**config.mk**
```make
export PLATFORM = ihp-sg13g2
export DESIGN_NAME = mmio_uart_tx_flat
export DESIGN_NICKNAME = d
export VERILOG_FILES = /design/src/rtl/riscv_mmio_pkg.sv /design/src/rtl/mmio_uart_tx_if.sv /design/src/rtl/sync_fifo.sv /design/src/rtl/mmio_uart_tx.sv /design/src/flat_wrapper.sv
export SDC_FILE = /design/constraint.sdc
export NUM_CORES = 1
export LEC_CHECK = 0
export ABC_CLOCK_PERIOD_IN_PS = 1800
export BUFFER_PORTS_ARGS = -buffer_cell sg13g2_buf_1
export CORE_ASPECT_RATIO = 0.75
export CORE_MARGIN = 30
export CORE_UTILIZATION = 25
export DETAILED_ROUTE_END_ITERATION = 12
export PLACE_DENSITY_LB_ADDON = 0.1
export SYNTH_ARGS = -nofsm -noshare
export SYNTH_HDL_FRONTEND = slang
export SYNTH_SLANG_ARGS = --single-unit
```
**constraint.sdc**
```tcl
create_clock -name clk -period 1.8 [get_ports clk]
set_clock_uncertainty 0.1 [all_clocks]
set_input_delay 0.09 -clock clk [delete_from_list [all_inputs] [get_ports clk]]
set_output_delay 0.09 -clock clk [all_outputs]
set_load 0.005 [all_outputs]
```
**src/rtl/riscv_mmio_pkg.sv**
```systemverilog
// Shared definitions for the memory-mapped peripherals on the core's data-store bus.
// Contents:
//   UART_TXDATA_OFS / UART_STATUS_OFS : register offsets from the UART base address
//   STATUS_*_BIT                      : bit positions inside the UART STATUS word
//   uart_tx_state_t                   : serializer state encoding
//   pack_uart_status()                : assembles the STATUS readback word
package riscv_mmio_pkg;

    localparam logic [31:0] UART_TXDATA_OFS = 32'h0000_0000;
    localparam logic [31:0] UART_STATUS_OFS = 32'h0000_0004;

    localparam int STATUS_EMPTY_BIT = 0;
    localparam int STATUS_FULL_BIT  = 1;
    localparam int STATUS_BUSY_BIT  = 2;
    localparam int STATUS_OVF_BIT   = 3;

    typedef enum logic [1:0] {
        IDLE  = 2'd0,
        START = 2'd1,
        DATA  = 2'd2,
        STOP  = 2'd3
    } uart_tx_state_t;

    function automatic logic [31:0] pack_uart_status(
        input logic ovf,
        input logic busy,
        input logic full,
        input logic empty
    );
        logic [31:0] word;
        word                   = '0;
        word[STATUS_OVF_BIT]   = ovf;
        word[STATUS_BUSY_BIT]  = busy;
        word[STATUS_FULL_BIT]  = full;
        word[STATUS_EMPTY_BIT] = empty;
        return word;
    endfunction

endpackage

```
**src/rtl/mmio_uart_tx_if.sv**
```systemverilog
// Data-store bus as seen by a memory-mapped peripheral.
//   we    : store strobe from the core
//   addr  : byte address
//   wdata : store data
//   rdata : peripheral readback (0 when the address is not decoded)
//   hit   : peripheral decodes the current address
// master = core side, slave = peripheral side.
interface mmio_uart_tx_if;
    logic        we;
    logic [31:0] addr;
    logic [31:0] wdata;
    logic [31:0] rdata;
    logic        hit;

    modport master (output we, output addr, output wdata, input rdata, input hit);
    modport slave  (input we, input addr, input wdata, output rdata, output hit);
endinterface

```
**src/rtl/sync_fifo.sv**
```systemverilog
// Single-clock FIFO with first-word-fall-through output.
//   clk, rst : clock, asynchronous active-high reset (pointers and count only)
//   push     : write din; accepted when not full, or when full and popping the same edge
//   pop      : advance the head; ignored when empty
//   din      : write data
//   dout     : current head entry (valid while !empty)
//   count    : occupancy 0..DEPTH
//   full     : count == DEPTH
//   empty    : count == 0
// DEPTH must be a power of two so the pointers wrap naturally.
module sync_fifo #(
    parameter int WIDTH = 8,
    parameter int DEPTH = 8
) (
    input  logic                     clk,
    input  logic                     rst,
    input  logic                     push,
    input  logic                     pop,
    input  logic [WIDTH-1:0]         din,
    output logic [WIDTH-1:0]         dout,
    output logic [$clog2(DEPTH):0]   count,
    output logic                     full,
    output logic                     empty
);
    localparam int AW = $clog2(DEPTH);
    localparam logic [AW:0] DEPTH_CNT = (AW + 1)'(DEPTH);

    logic [WIDTH-1:0] mem [DEPTH];
    logic [AW-1:0]    wr_ptr_reg;
    logic [AW-1:0]    rd_ptr_reg;
    logic [AW:0]      count_reg;
    logic             do_push;
    logic             do_pop;

    assign empty   = (count_reg == '0);
    assign full    = (count_reg == DEPTH_CNT);
    assign count   = count_reg;
    assign do_pop  = pop && !empty;
    // A full FIFO still takes a push when the head leaves on the same edge.
    assign do_push = push && (!full || do_pop);

    // Head is read combinationally so the consumer can pop and capture in one edge.
    assign dout = mem[rd_ptr_reg];

    // Storage carries no reset; only the bookkeeping does.
    always_ff @(posedge clk) begin
        if (do_push) begin
            mem[wr_ptr_reg] <= din;
        end
    end

    always_ff @(posedge clk or posedge rst) begin
        if (rst) begin
            wr_ptr_reg <= '0;
            rd_ptr_reg <= '0;
            count_reg  <= '0;
        end else begin
            if (do_push) begin
                wr_ptr_reg <= wr_ptr_reg + 1'b1;
            end
            if (do_pop) begin
                rd_ptr_reg <= rd_ptr_reg + 1'b1;
            end
            case ({do_push, do_pop})
                2'b10:   count_reg <= count_reg + 1'b1;
                2'b01:   count_reg <= count_reg - 1'b1;
                default: count_reg <= count_reg;
            endcase
        end
    end

endmodule

```
**src/rtl/mmio_uart_tx.sv**
```systemverilog
// Memory-mapped 8N1 UART transmitter sitting beside data memory on the store bus.
//   clk  : system clock
//   rst  : asynchronous active-high reset; aborts any frame, tx returns high at once
//   bus  : store bus (slave side) - we/addr/wdata in, rdata/hit out
//          BASE+0 TXDATA : store pushes wdata[7:0]; reads return 0
//          BASE+4 STATUS : {28'b0, overflow, busy, full, empty}; any store clears overflow
//   tx   : serial line, idle high, driven from a register
module mmio_uart_tx
    import riscv_mmio_pkg::*;
#(
    parameter logic [31:0] BASE_ADDR    = 32'h1000_0000,
    parameter int          CLKS_PER_BIT = 16,
    parameter int          FIFO_DEPTH   = 8
) (
    input  logic          clk,
    input  logic          rst,
    mmio_uart_tx_if.slave bus,
    output logic          tx
);
    localparam int                BAUD_W    = $clog2(CLKS_PER_BIT);
    localparam logic [BAUD_W-1:0] BAUD_LAST = BAUD_W'(CLKS_PER_BIT - 1);
    localparam int                CNT_W     = $clog2(FIFO_DEPTH) + 1;

    // ---------------- bus decode ----------------
    logic txdata_sel;
    logic status_sel;
    logic push_req;
    logic status_wr;
    logic unused_wdata_hi;

    assign txdata_sel      = (bus.addr == BASE_ADDR + UART_TXDATA_OFS);
    assign status_sel      = (bus.addr == BASE_ADDR + UART_STATUS_OFS);
    assign push_req        = bus.we && txdata_sel;
    assign status_wr       = bus.we && status_sel;
    assign unused_wdata_hi = ^bus.wdata[31:8];

    // ---------------- TX FIFO ----------------
    logic             fifo_pop;
    logic [7:0]       fifo_dout;
    logic [CNT_W-1:0] fifo_count;
    logic             fifo_full;
    logic             fifo_empty;

    sync_fifo #(
        .WIDTH (8),
        .DEPTH (FIFO_DEPTH)
    ) u_tx_fifo (
        .clk   (clk),
        .rst   (rst),
        .push  (push_req),
        .pop   (fifo_pop),
        .din   (bus.wdata[7:0]),
        .dout  (fifo_dout),
        .count (fifo_count),
        .full  (fifo_full),
        .empty (fifo_empty)
    );

    // ---------------- overflow flag ----------------
    logic ovf_reg;
    logic ovf_set;

    // A push is lost only when the FIFO is full and nothing leaves that edge.
    assign ovf_set = push_req && fifo_full && !fifo_pop;

    always_ff @(posedge clk or posedge rst) begin
        if (rst) begin
            ovf_reg <= 1'b0;
        end else if (ovf_set) begin
            ovf_reg <= 1'b1;            // set beats a simultaneous clear
        end else if (status_wr) begin
            ovf_reg <= 1'b0;
        end
    end

    // ---------------- serializer FSM ----------------
    uart_tx_state_t    state_reg, state_next;
    logic [BAUD_W-1:0] baud_reg, baud_next;
    logic [2:0]        bit_idx_reg, bit_idx_next;
    logic [7:0]        shift_reg, shift_next;
    logic              tx_reg, tx_next;
    logic              baud_done;

    assign baud_done = (baud_reg == BAUD_LAST);

    // State register
    always_ff @(posedge clk or posedge rst) begin
        if (rst) begin
            state_reg   <= IDLE;
            baud_reg    <= '0;
            bit_idx_reg <= '0;
            shift_reg   <= '0;
            tx_reg      <= 1'b1;
        end else begin
            state_reg   <= state_next;
            baud_reg    <= baud_next;
            bit_idx_reg <= bit_idx_next;
            shift_reg   <= shift_next;
            tx_reg      <= tx_next;
        end
    end

    // Next-state logic; the head byte is popped on the same edge that enters START,
    // which is what leaves exactly one idle cycle between back-to-back frames.
    always_comb begin
        state_next   = state_reg;
        baud_next    = baud_reg;
        bit_idx_next = bit_idx_reg;
        shift_next   = shift_reg;
        fifo_pop     = 1'b0;
        case (state_reg)
            IDLE: begin
                if (!fifo_empty) begin
                    fifo_pop     = 1'b1;
                    shift_next   = fifo_dout;
                    state_next   = START;
                    baud_next    = '0;
                    bit_idx_next = '0;
                end
            end
            START: begin
                if (baud_done) begin
                    state_next = DATA;
                    baud_next  = '0;
                end else begin
                    baud_next = baud_reg + 1'b1;
                end
            end
            DATA: begin
                if (baud_done) begin
                    baud_next  = '0;
                    shift_next = {1'b0, shift_reg[7:1]};
                    if (bit_idx_reg == 3'd7) begin
                        state_next = STOP;
                    end else begin
                        bit_idx_next = bit_idx_reg + 1'b1;
                    end
                end else begin
                    baud_next = baud_reg + 1'b1;
                end
            end
            STOP: begin
                if (baud_done) begin
                    state_next = IDLE;
                    baud_next  = '0;
                end else begin
                    baud_next = baud_reg + 1'b1;
                end
            end
            default: state_next = IDLE;
        endcase
    end

    // Output logic: the line level is computed from the upcoming state so the
    // registered tx lines up with state_reg without a cycle of lag.
    always_comb begin
        tx_next = 1'b1;
        case (state_next)
            START:   tx_next = 1'b0;
            DATA:    tx_next = shift_next[0];
            default: tx_next = 1'b1;
        endcase
    end

    // ---------------- outputs ----------------
    logic busy;

    assign busy      = (state_reg != IDLE) || (fifo_count != '0);
    assign tx        = tx_reg;
    assign bus.hit   = txdata_sel || status_sel;
    assign bus.rdata = status_sel ? pack_uart_status(ovf_reg, busy, fifo_full, fifo_empty) : 32'h0;

endmodule

```
**src/flat_wrapper.sv**
```systemverilog
// flat-port wrapper written by rule: the top's interface ports become plain ports
module mmio_uart_tx_flat import riscv_mmio_pkg::*;
#(
    parameter logic [31:0] BASE_ADDR    = 32'h1000_0000,
    parameter int          CLKS_PER_BIT = 16,
    parameter int          FIFO_DEPTH   = 8
)
  (clk, rst, tx, bus_we, bus_addr, bus_wdata, bus_rdata, bus_hit);
  mmio_uart_tx_if bus_i ();
  input  logic clk;
  input  logic rst;
  output logic tx;
  input wire logic [$bits(bus_i.we)-1:0] bus_we;
  input wire logic [$bits(bus_i.addr)-1:0] bus_addr;
  input wire logic [$bits(bus_i.wdata)-1:0] bus_wdata;
  output wire logic [$bits(bus_i.rdata)-1:0] bus_rdata;
  output wire logic [$bits(bus_i.hit)-1:0] bus_hit;
  assign bus_i.we = bus_we;
  assign bus_i.addr = bus_addr;
  assign bus_i.wdata = bus_wdata;
  assign bus_rdata = bus_i.rdata;
  assign bus_hit = bus_i.hit;
  mmio_uart_tx #(.BASE_ADDR(BASE_ADDR), .CLKS_PER_BIT(CLKS_PER_BIT), .FIFO_DEPTH(FIFO_DEPTH)) u_core (.clk(clk), .rst(rst), .bus(bus_i), .tx(tx));
endmodule
```
==> summary.txt, run 1 <==
Final layout
  • Multi-input logic area: 3530 sq um
  • Reg area: approximately 4600 sq um
  • Share of cells above drive strength 1: 7.21%
  • ANT cells: 0
  • Area Growth Syn to Fin: 17.9%
  • Fillers: around 2200
  • Max FFs per register: 64
  • Nets: a little over 600

Die
  • Die Ht: about 220 microns
  • Initial Util: between 20% and 30%
  • N_taps: 0
  • DIE AREA: approximately 60000 sq um
  • Die extent in x: about 280 microns
  • FP Rows: 42
  • IO Pins: roughly 100
  • Core Area: between 30000 and 40000 sq um

Pwr
  • Logic gate share of total power: under 10%
  • VDD IR max: between 0.004 and 0.005 V
  • Leakage power total: between 1500 and 2000 nW
  • Switching component of the power: roughly 0.0007 W
  • Sw Share: 14.5%
  • Power Internal: approximately 0.0041 W
  • Proportion of power drawn by flip-flops and latches: 57.3%
  • Clock power frac: 40.8%
  • Pwr/cell area: between 400 and 500 nW/um^2
  • Overall power: 0.00485 W

Global routing
  • Global-route wire length before repair: around 25 mm
  • Vias in the first global route: ~3500
  • Grt total ovfl: 0
  • Largest net degree at the start of global routing: 17
  • Overall routing resource usage: under 10%
  • Initial antenna violation count: 0

CTS
  • Clock Root Buffer: buf_8
  • Total CTS buffers: 17
  • Clock Sink Count: between 90 and 100
  • # hold bufs at CTS: 10
  • H-tree lvl count: 4
  • Post-CTS Repair Setup Buffers: 0
  • CTS tree: built
  • Clock transition at path regs: about 30 ps
  • Post-cts sizing count: 0
  • Maximum clock insertion buffer count: 2
  • Clk Latency, worst-skew pair: approximately 300 ps

Placed design
  • # port buffers: 48
  • Placement Setup Slack: around 100 ps
  • Post-DP HPWL: 13.2 mm
  • RD Place Congestion: 0.492

Drt
  • Vias/cell: around 5.7
  • Detail Route Antenna Nets: 0
  • Top sig layer: Metal4
  • DR iter-0 viols: 76
  • First-pass detailed-route iteration total: 4
  • WL final: around 18 mm
  • Wire length on Metal3: 8.15 mm
  • Metal2 wire length: approximately 9.5 mm
  • # DRC: 0
  • Vias: roughly 3200
  • WL per Instance: 31.8 microns
  • Metal4 wire length: approximately 7 microns

Logic synthesis
  • Synth area leaders: dfrbpq_1, mux2_1, mux4_1
  • Register area share after synthesis: between 50% and 60%
  • Synth top cells by count: dfrbpq_1, mux2_1, buf_1
  • Top_reg_cell synth: dfrbpq_1
  • Biggest area consumer among synthesized cells: dfrbpq_1
  • Mean Syn Cell Area: between 20 and 25 sq um
  • Post-Syn Instances: between 400 and 500
  • Yosys top cell area share: between 50 and 60%
  • YS warnings: 1
  • Top-count cell post-synth: dfrbpq_1
  • Synth cell types: 36
  • Synth Register Bits: between 90 and 100
  • Netlist Area Pre-Place: around 8800 sq um

Setup path
  • WP data arrival: approximately 1600 ps
  • Endpoint class of the critical path: flop
  • Critical path type: reg -> reg
  • CP peak stage delay: around 220 ps
  • Nature of the critical path startpoint: flop
  • Worst path cell trace: nor2_1 > or4_1 > nand3_1 > nor3_1 > buf_4 > mux2_1
  • Critical path peak fanout: 8
  • CP max-delay cell: dfrbpq_1
  • Critical Path RT: around 1900 ps

Worst hold path
  • Hold Path Class: in -> reg

Timing
  • Setup WS post-layout: 323 ps
  • Setup TNS: 0 ps
  • Final period util: 82.1%
  • Max-slew violations: 0
  • Hold slack: 65.1 ps
  • RSZ-0062 raised after global routing: false
  • Hold Fails Final Rpt: 0
  • Final setup fails: 0
  • Worst slew pin tran: approximately 350 ps
  • Max-fanout violation count: 1
  • Max-slew headroom: between 80 and 90%
  • F_max: 677 MHz
  • Final min period: approximately 1500 ps

Run status
  • Failing checks: max-fanout violations
  • Status: finished with violations

Job
  • Max_cap viols: 0
==> cell type report <==
type                            count  area share [%]
Clock buffer                       17            7.20
Multi-Input combinational cell    249            33.9
Clock inverter                      3           0.157
Inverter                           10           0.523
Sequential cell                    93            43.8
Tie cell                           92            6.42
Timing Repair Buffer               91            8.02
==> power groups by stage <==
stage / Clock (W) / Sequential [W] / Combinational (W)
CTS: 0.00203 / 0.00278 / 0.0000874
global route: 0.00210 / 0.00278 / 0.000106
global placement: 0 / 0.00281 / 0.0000731
detailed placement: 0 / 0.00281 / 0.0000737
finish: 0.00198 / 0.00278 / 0.0000922
floorplan: 0 / 0.00281 / 0.0000602
==> final timing paths <==
kind,from,endpoint,slack [ps],cells past startpoint
max in group asynchronous,rst,u_core.u_tx_fifo.count[1],930,4
max reg2reg,u_core.state_reg[1],u_core.u_tx_fifo.mem[3][7],320,6
max,u_core.state_reg[1],u_core.u_tx_fifo.mem[3][7],320,6
min,bus_addr[11],u_core.u_tx_fifo.wr_ptr_reg[0],70,6
min reg2reg,u_core.ovf_reg,u_core.ovf_reg,180,2
min in group asynchronous,rst,u_core.baud_reg[0],360,3
==> critical path, delay by kind of cell (launching register included) <==
family        cells  cell delay [ps]
simple gates      4              650
flops             1              220
buf+inv           1              200
mux               1              190
==> layer usage <==
layer   up-vias  GRT usage [%]
Metal2     1427           8.76
Metal3        6           6.62
Metal4        0              0
Metal1     1736              -
Metal5        -              0
==> cells by family (layout without fill, tap and decap cells) <==
kind of cell / after synthesis / after routing / share of synthesized area (%)
other: 2 / 92 / 0.164
AND/OR/NAND/NOR: 108 / 108 / 12.9
XOR/XNOR: 9 / 9 / 1.48
AO/OA/AOI/OAI: 50 / 50 / 5.50
flip-flops: 93 / 93 / 51.6
buffers and inverters: 78 / 121 / 8.28
multiplexers: 82 / 82 / 20.0
==> per-stage QoR <==
step | util, % | instance area [sq um] | instances
2_1_floorplan | - | 9480 | 512
3_3_place_gp | 27.6 | 9480 | 525
4_1_cts | 30.3 | 10400 | 555
6_report | 30.3 | 10400 | 555
5_1_grt | 30.3 | 10400 | 555
3_5_place_dp | 27.6 | 9480 | 525
==> cells in the final DEF, fill, tap and decap left out, drive strengths merged, types with 5 or more instances in the layout <==
master and instances:
a21oi 16, a22oi 10, and2 12, and4 5
buf 98, dfrbpq 93, dlygate4sd3 10, inv 13
mux2 68, mux4 14, nand2 13, nand2b 7
nand3 6, nand4 10, nor2 15, nor2b 7
nor3 10, nor4 12, o21ai 21, or4 5
tiehi 64, tielo 28, xnor2 7
No activity file was read; power rests on OpenSTA's default activity.
==> inputs of run 2 (changes only) <==
- ABC_CLOCK_PERIOD_IN_PS: 1800 -> 1270
- clock period: 1.8 -> 1.27 ns (I/O delays scaled with it)
==> run 2 against run 1 <==
- the flow still finishes with violations (max-fanout violations)
- power rose by 42%
- non-clock buffer count rose by 51
- global-route usage rose by 0.22 points
- final cell count is 9.2% higher
- die area is the same
- via count is 6.7% higher
- first-iteration DRC count rose by 18%
- critical path depth increased by 1
- maximum frequency rose by 19%
- largest cell class unchanged
==> summary.txt, run 2 (same netlist as run 1, synthesis figures left out) <==
Setup path
  • Endpoint class of the critical path: flop (unchanged)
  • CP max-delay cell: dfrbpq_2 (was dfrbpq_1)
  • CP peak stage delay: 200 ps (was 220 ps)
  • Critical Path RT: 1350 ps (was 1880 ps)
  • WP data arrival: 1320 ps (was 1550 ps)
  • Worst path cell trace: nand2b_2 > or4_1 > nand3_1 > buf_4 > nor3_2 > buf_8 > mux2_1 (was nor2_1 > or4_1 > nand3_1 > nor3_1 > buf_4 > mux2_1)
  • Critical path peak fanout: 8 (unchanged)
  • Nature of the critical path startpoint: flop (unchanged)
  • Worst path top cell family by delay: simple AND/OR/NAND/NOR gates (unchanged)
  • Critical path type: reg -> reg (unchanged)
  • Bufs and invs on worst path: 2 (was 1)

Drt
  • # DRC: 0 (unchanged)
  • Metal4 wire length: 81 microns (was 7 microns)
  • Vias/cell: 5.58 (was 5.71)
  • Wire length on Metal3: 9.40 mm (was 8.15 mm)
  • Vias: 3382 (was 3169)
  • Detail Route Antenna Nets: 0 (unchanged)
  • WL final: 18.3 mm (was 17.7 mm)
  • First-pass detailed-route iteration total: 5 (was 4)
  • DR iter-0 viols: 90 (was 76)
  • Top sig layer: Metal4 (unchanged)
  • Metal2 wire length: 8.82 mm (was 9.52 mm)
  • WL per Instance: 30.2 microns (was 31.8 microns)

Job
  • Max_cap viols: 0 (unchanged)

Timing
  • Final period util: 97.7% (was 82.1%)
  • Final min period: 1240 ps (was 1480 ps)
  • Max-slew headroom: 90.7% (was 85.9%)
  • Final setup fails: 0 (unchanged)
  • Worst slew pin tran: 234 ps (was 354 ps)
  • Hold Fails Final Rpt: 0 (unchanged)
  • F_max: 806 MHz (was 677 MHz)
  • Setup TNS: 0 ps (unchanged)
  • RSZ-0062 raised after global routing: true (was false)
  • Max-slew violations: 0 (unchanged)
  • Max-fanout violation count: 1 (unchanged)

Die
  • FP Rows: 42 (unchanged)
  • Die Ht: 223 microns (unchanged)
  • N_taps: 0 (unchanged)
  • Core Area: 34400 sq um (unchanged)
  • Die extent in x: 277 microns (unchanged)
  • DIE AREA: 61700 sq um (unchanged)
  • IO Pins: 101 (unchanged)
  • Initial Util: 25.7% (unchanged)

Run status
  • Failing checks: max-fanout violations (unchanged)
  • Status: finished with violations (unchanged)

Pwr
  • Logic gate share of total power: 2.0% (was 1.9%)
  • VDD IR max: 0.00479 V (was 0.00495 V)
  • Pwr/cell area: 622 nW/um^2 (was 466 nW/um^2)
  • Leakage power total: 1520 nW (was 1550 nW)
  • Overall power: 0.00687 W (was 0.00485 W)
  • Clock power frac: 40.7% (was 40.8%)
  • Power Internal: 0.00588 W (was 0.00415 W)
  • Proportion of power drawn by flip-flops and latches: 57.3% (about the same)
  • Switching component of the power: 0.000993 W (was 0.000704 W)
  • Sw Share: 14.4% (was 14.5%)

Final layout
  • Area Growth Syn to Fin: 25.2% (was 17.9%)
  • Share of cells above drive strength 1: 13.4% (was 7.21%)
  • Max FFs per register: 64 (unchanged)
  • ANT cells: 0 (unchanged)
  • Most frequent cells in the layout: buf_1, dfrbpq_1, mux2_1 (was dfrbpq_1, buf_1, mux2_1)
  • Most common cell after layout, fill and taps aside: buf_1 (was dfrbpq_1)
  • Nets: 672 (was 621)

Global routing
  • Vias in the first global route: 3839 (was 3483)
  • Initial antenna violation count: 0 (unchanged)
  • Overall routing resource usage: 4.01% (was 3.79%)
  • Largest net degree at the start of global routing: 17 (unchanged)
  • Grt total ovfl: 0 (unchanged)
  • Global-route wire length before repair: 27.3 mm (was 25.4 mm)

CTS
  • Clock transition at path regs: 30 ps (about the same)
  • H-tree lvl count: 4 (unchanged)
  • Maximum clock insertion buffer count: 2 (unchanged)
  • Clk Latency, worst-skew pair: 300 ps (about the same)
  • CTS tree: built (unchanged)
  • Clock Root Buffer: buf_8 (unchanged)
  • Clock Sink Count: 93 (unchanged)
  • Total CTS buffers: 17 (unchanged)

Placed design
  • # port buffers: 48 (unchanged)
  • Post-DP HPWL: 14.2 mm (was 13.2 mm)
  • RD Place Congestion: 0.548 (was 0.492)

Worst hold path
  • Hold Path Class: in -> async (was in -> reg)
-- run 2: metal layers --
metal / global-route usage [%] / vias up
Metal1: - / 1844
Metal2: 8.57 / 1516
Metal3: 7.54 / 22
Metal4: 0 / 0
Metal5: 0 / -
-- run 2: worst paths after layout --
kind / start / end / cells past startpoint / slack (ps)
setup / recovery: u_core.u_tx_fifo.count[0] / u_core.u_tx_fifo.mem[3][7] / 7 / 30
hold / removal: rst / u_core.u_tx_fifo.count[2] / 2 / 10
setup reg to reg: u_core.u_tx_fifo.count[0] / u_core.u_tx_fifo.mem[3][7] / 7 / 30
hold reg to reg: u_core.baud_reg[3] / u_core.baud_reg[3] / 1 / 200
max in group asynchronous: rst / u_core.shift_reg[4] / 3 / 820
min in group clk: bus_we / u_core.u_tx_fifo.count[3] / 5 / 90
-- run 2: layout make-up --
type | count | area [sq um]
Inverter | 10 | 54.4
Multi-Input combinational cell | 249 | 3610
Clock inverter | 3 | 16.3
Tie cell | 92 | 668
Fill cell | 2238 | 23300
Sequential cell | 93 | 4570
Timing Repair Buffer | 142 | 1390
Clock buffer | 17 | 749
-- run 2: what timing repair did --
item,in CTS,in global routing
gates resized for setup,5,16
setup endpoints to repair,24,70
hold buffers,9,0
setup buffers,5,4
endpoints found under the hold margin,65,0
pin swaps,3,7
-- run 2: power by group through the flow --
stage          Sequential (W)  Combinational [W]  Clock, W
2_1_floorplan         0.00398          0.0000853         0
3_3_place_gp          0.00398           0.000113         0
3_5_place_dp          0.00398           0.000115         0
4_1_cts               0.00394           0.000132   0.00287
5_1_grt               0.00394           0.000162   0.00298
6_report              0.00394           0.000138   0.00279
-- run 2: through the flow --
step           std cells  util (%)  area (sq um)  worst slack [ps]  hold WS [ps]
4_1_cts              602      31.8         10900             0.122          39.5
3_3_place_gp         568      29.0          9980              -169           196
6_report             606      32.2         11000              29.5          13.7
3_5_place_dp         568      29.0          9980              -178           186
2_1_floorplan        512         -          9570             -75.4           128
5_1_grt              606      32.2         11000             -62.6          54.5
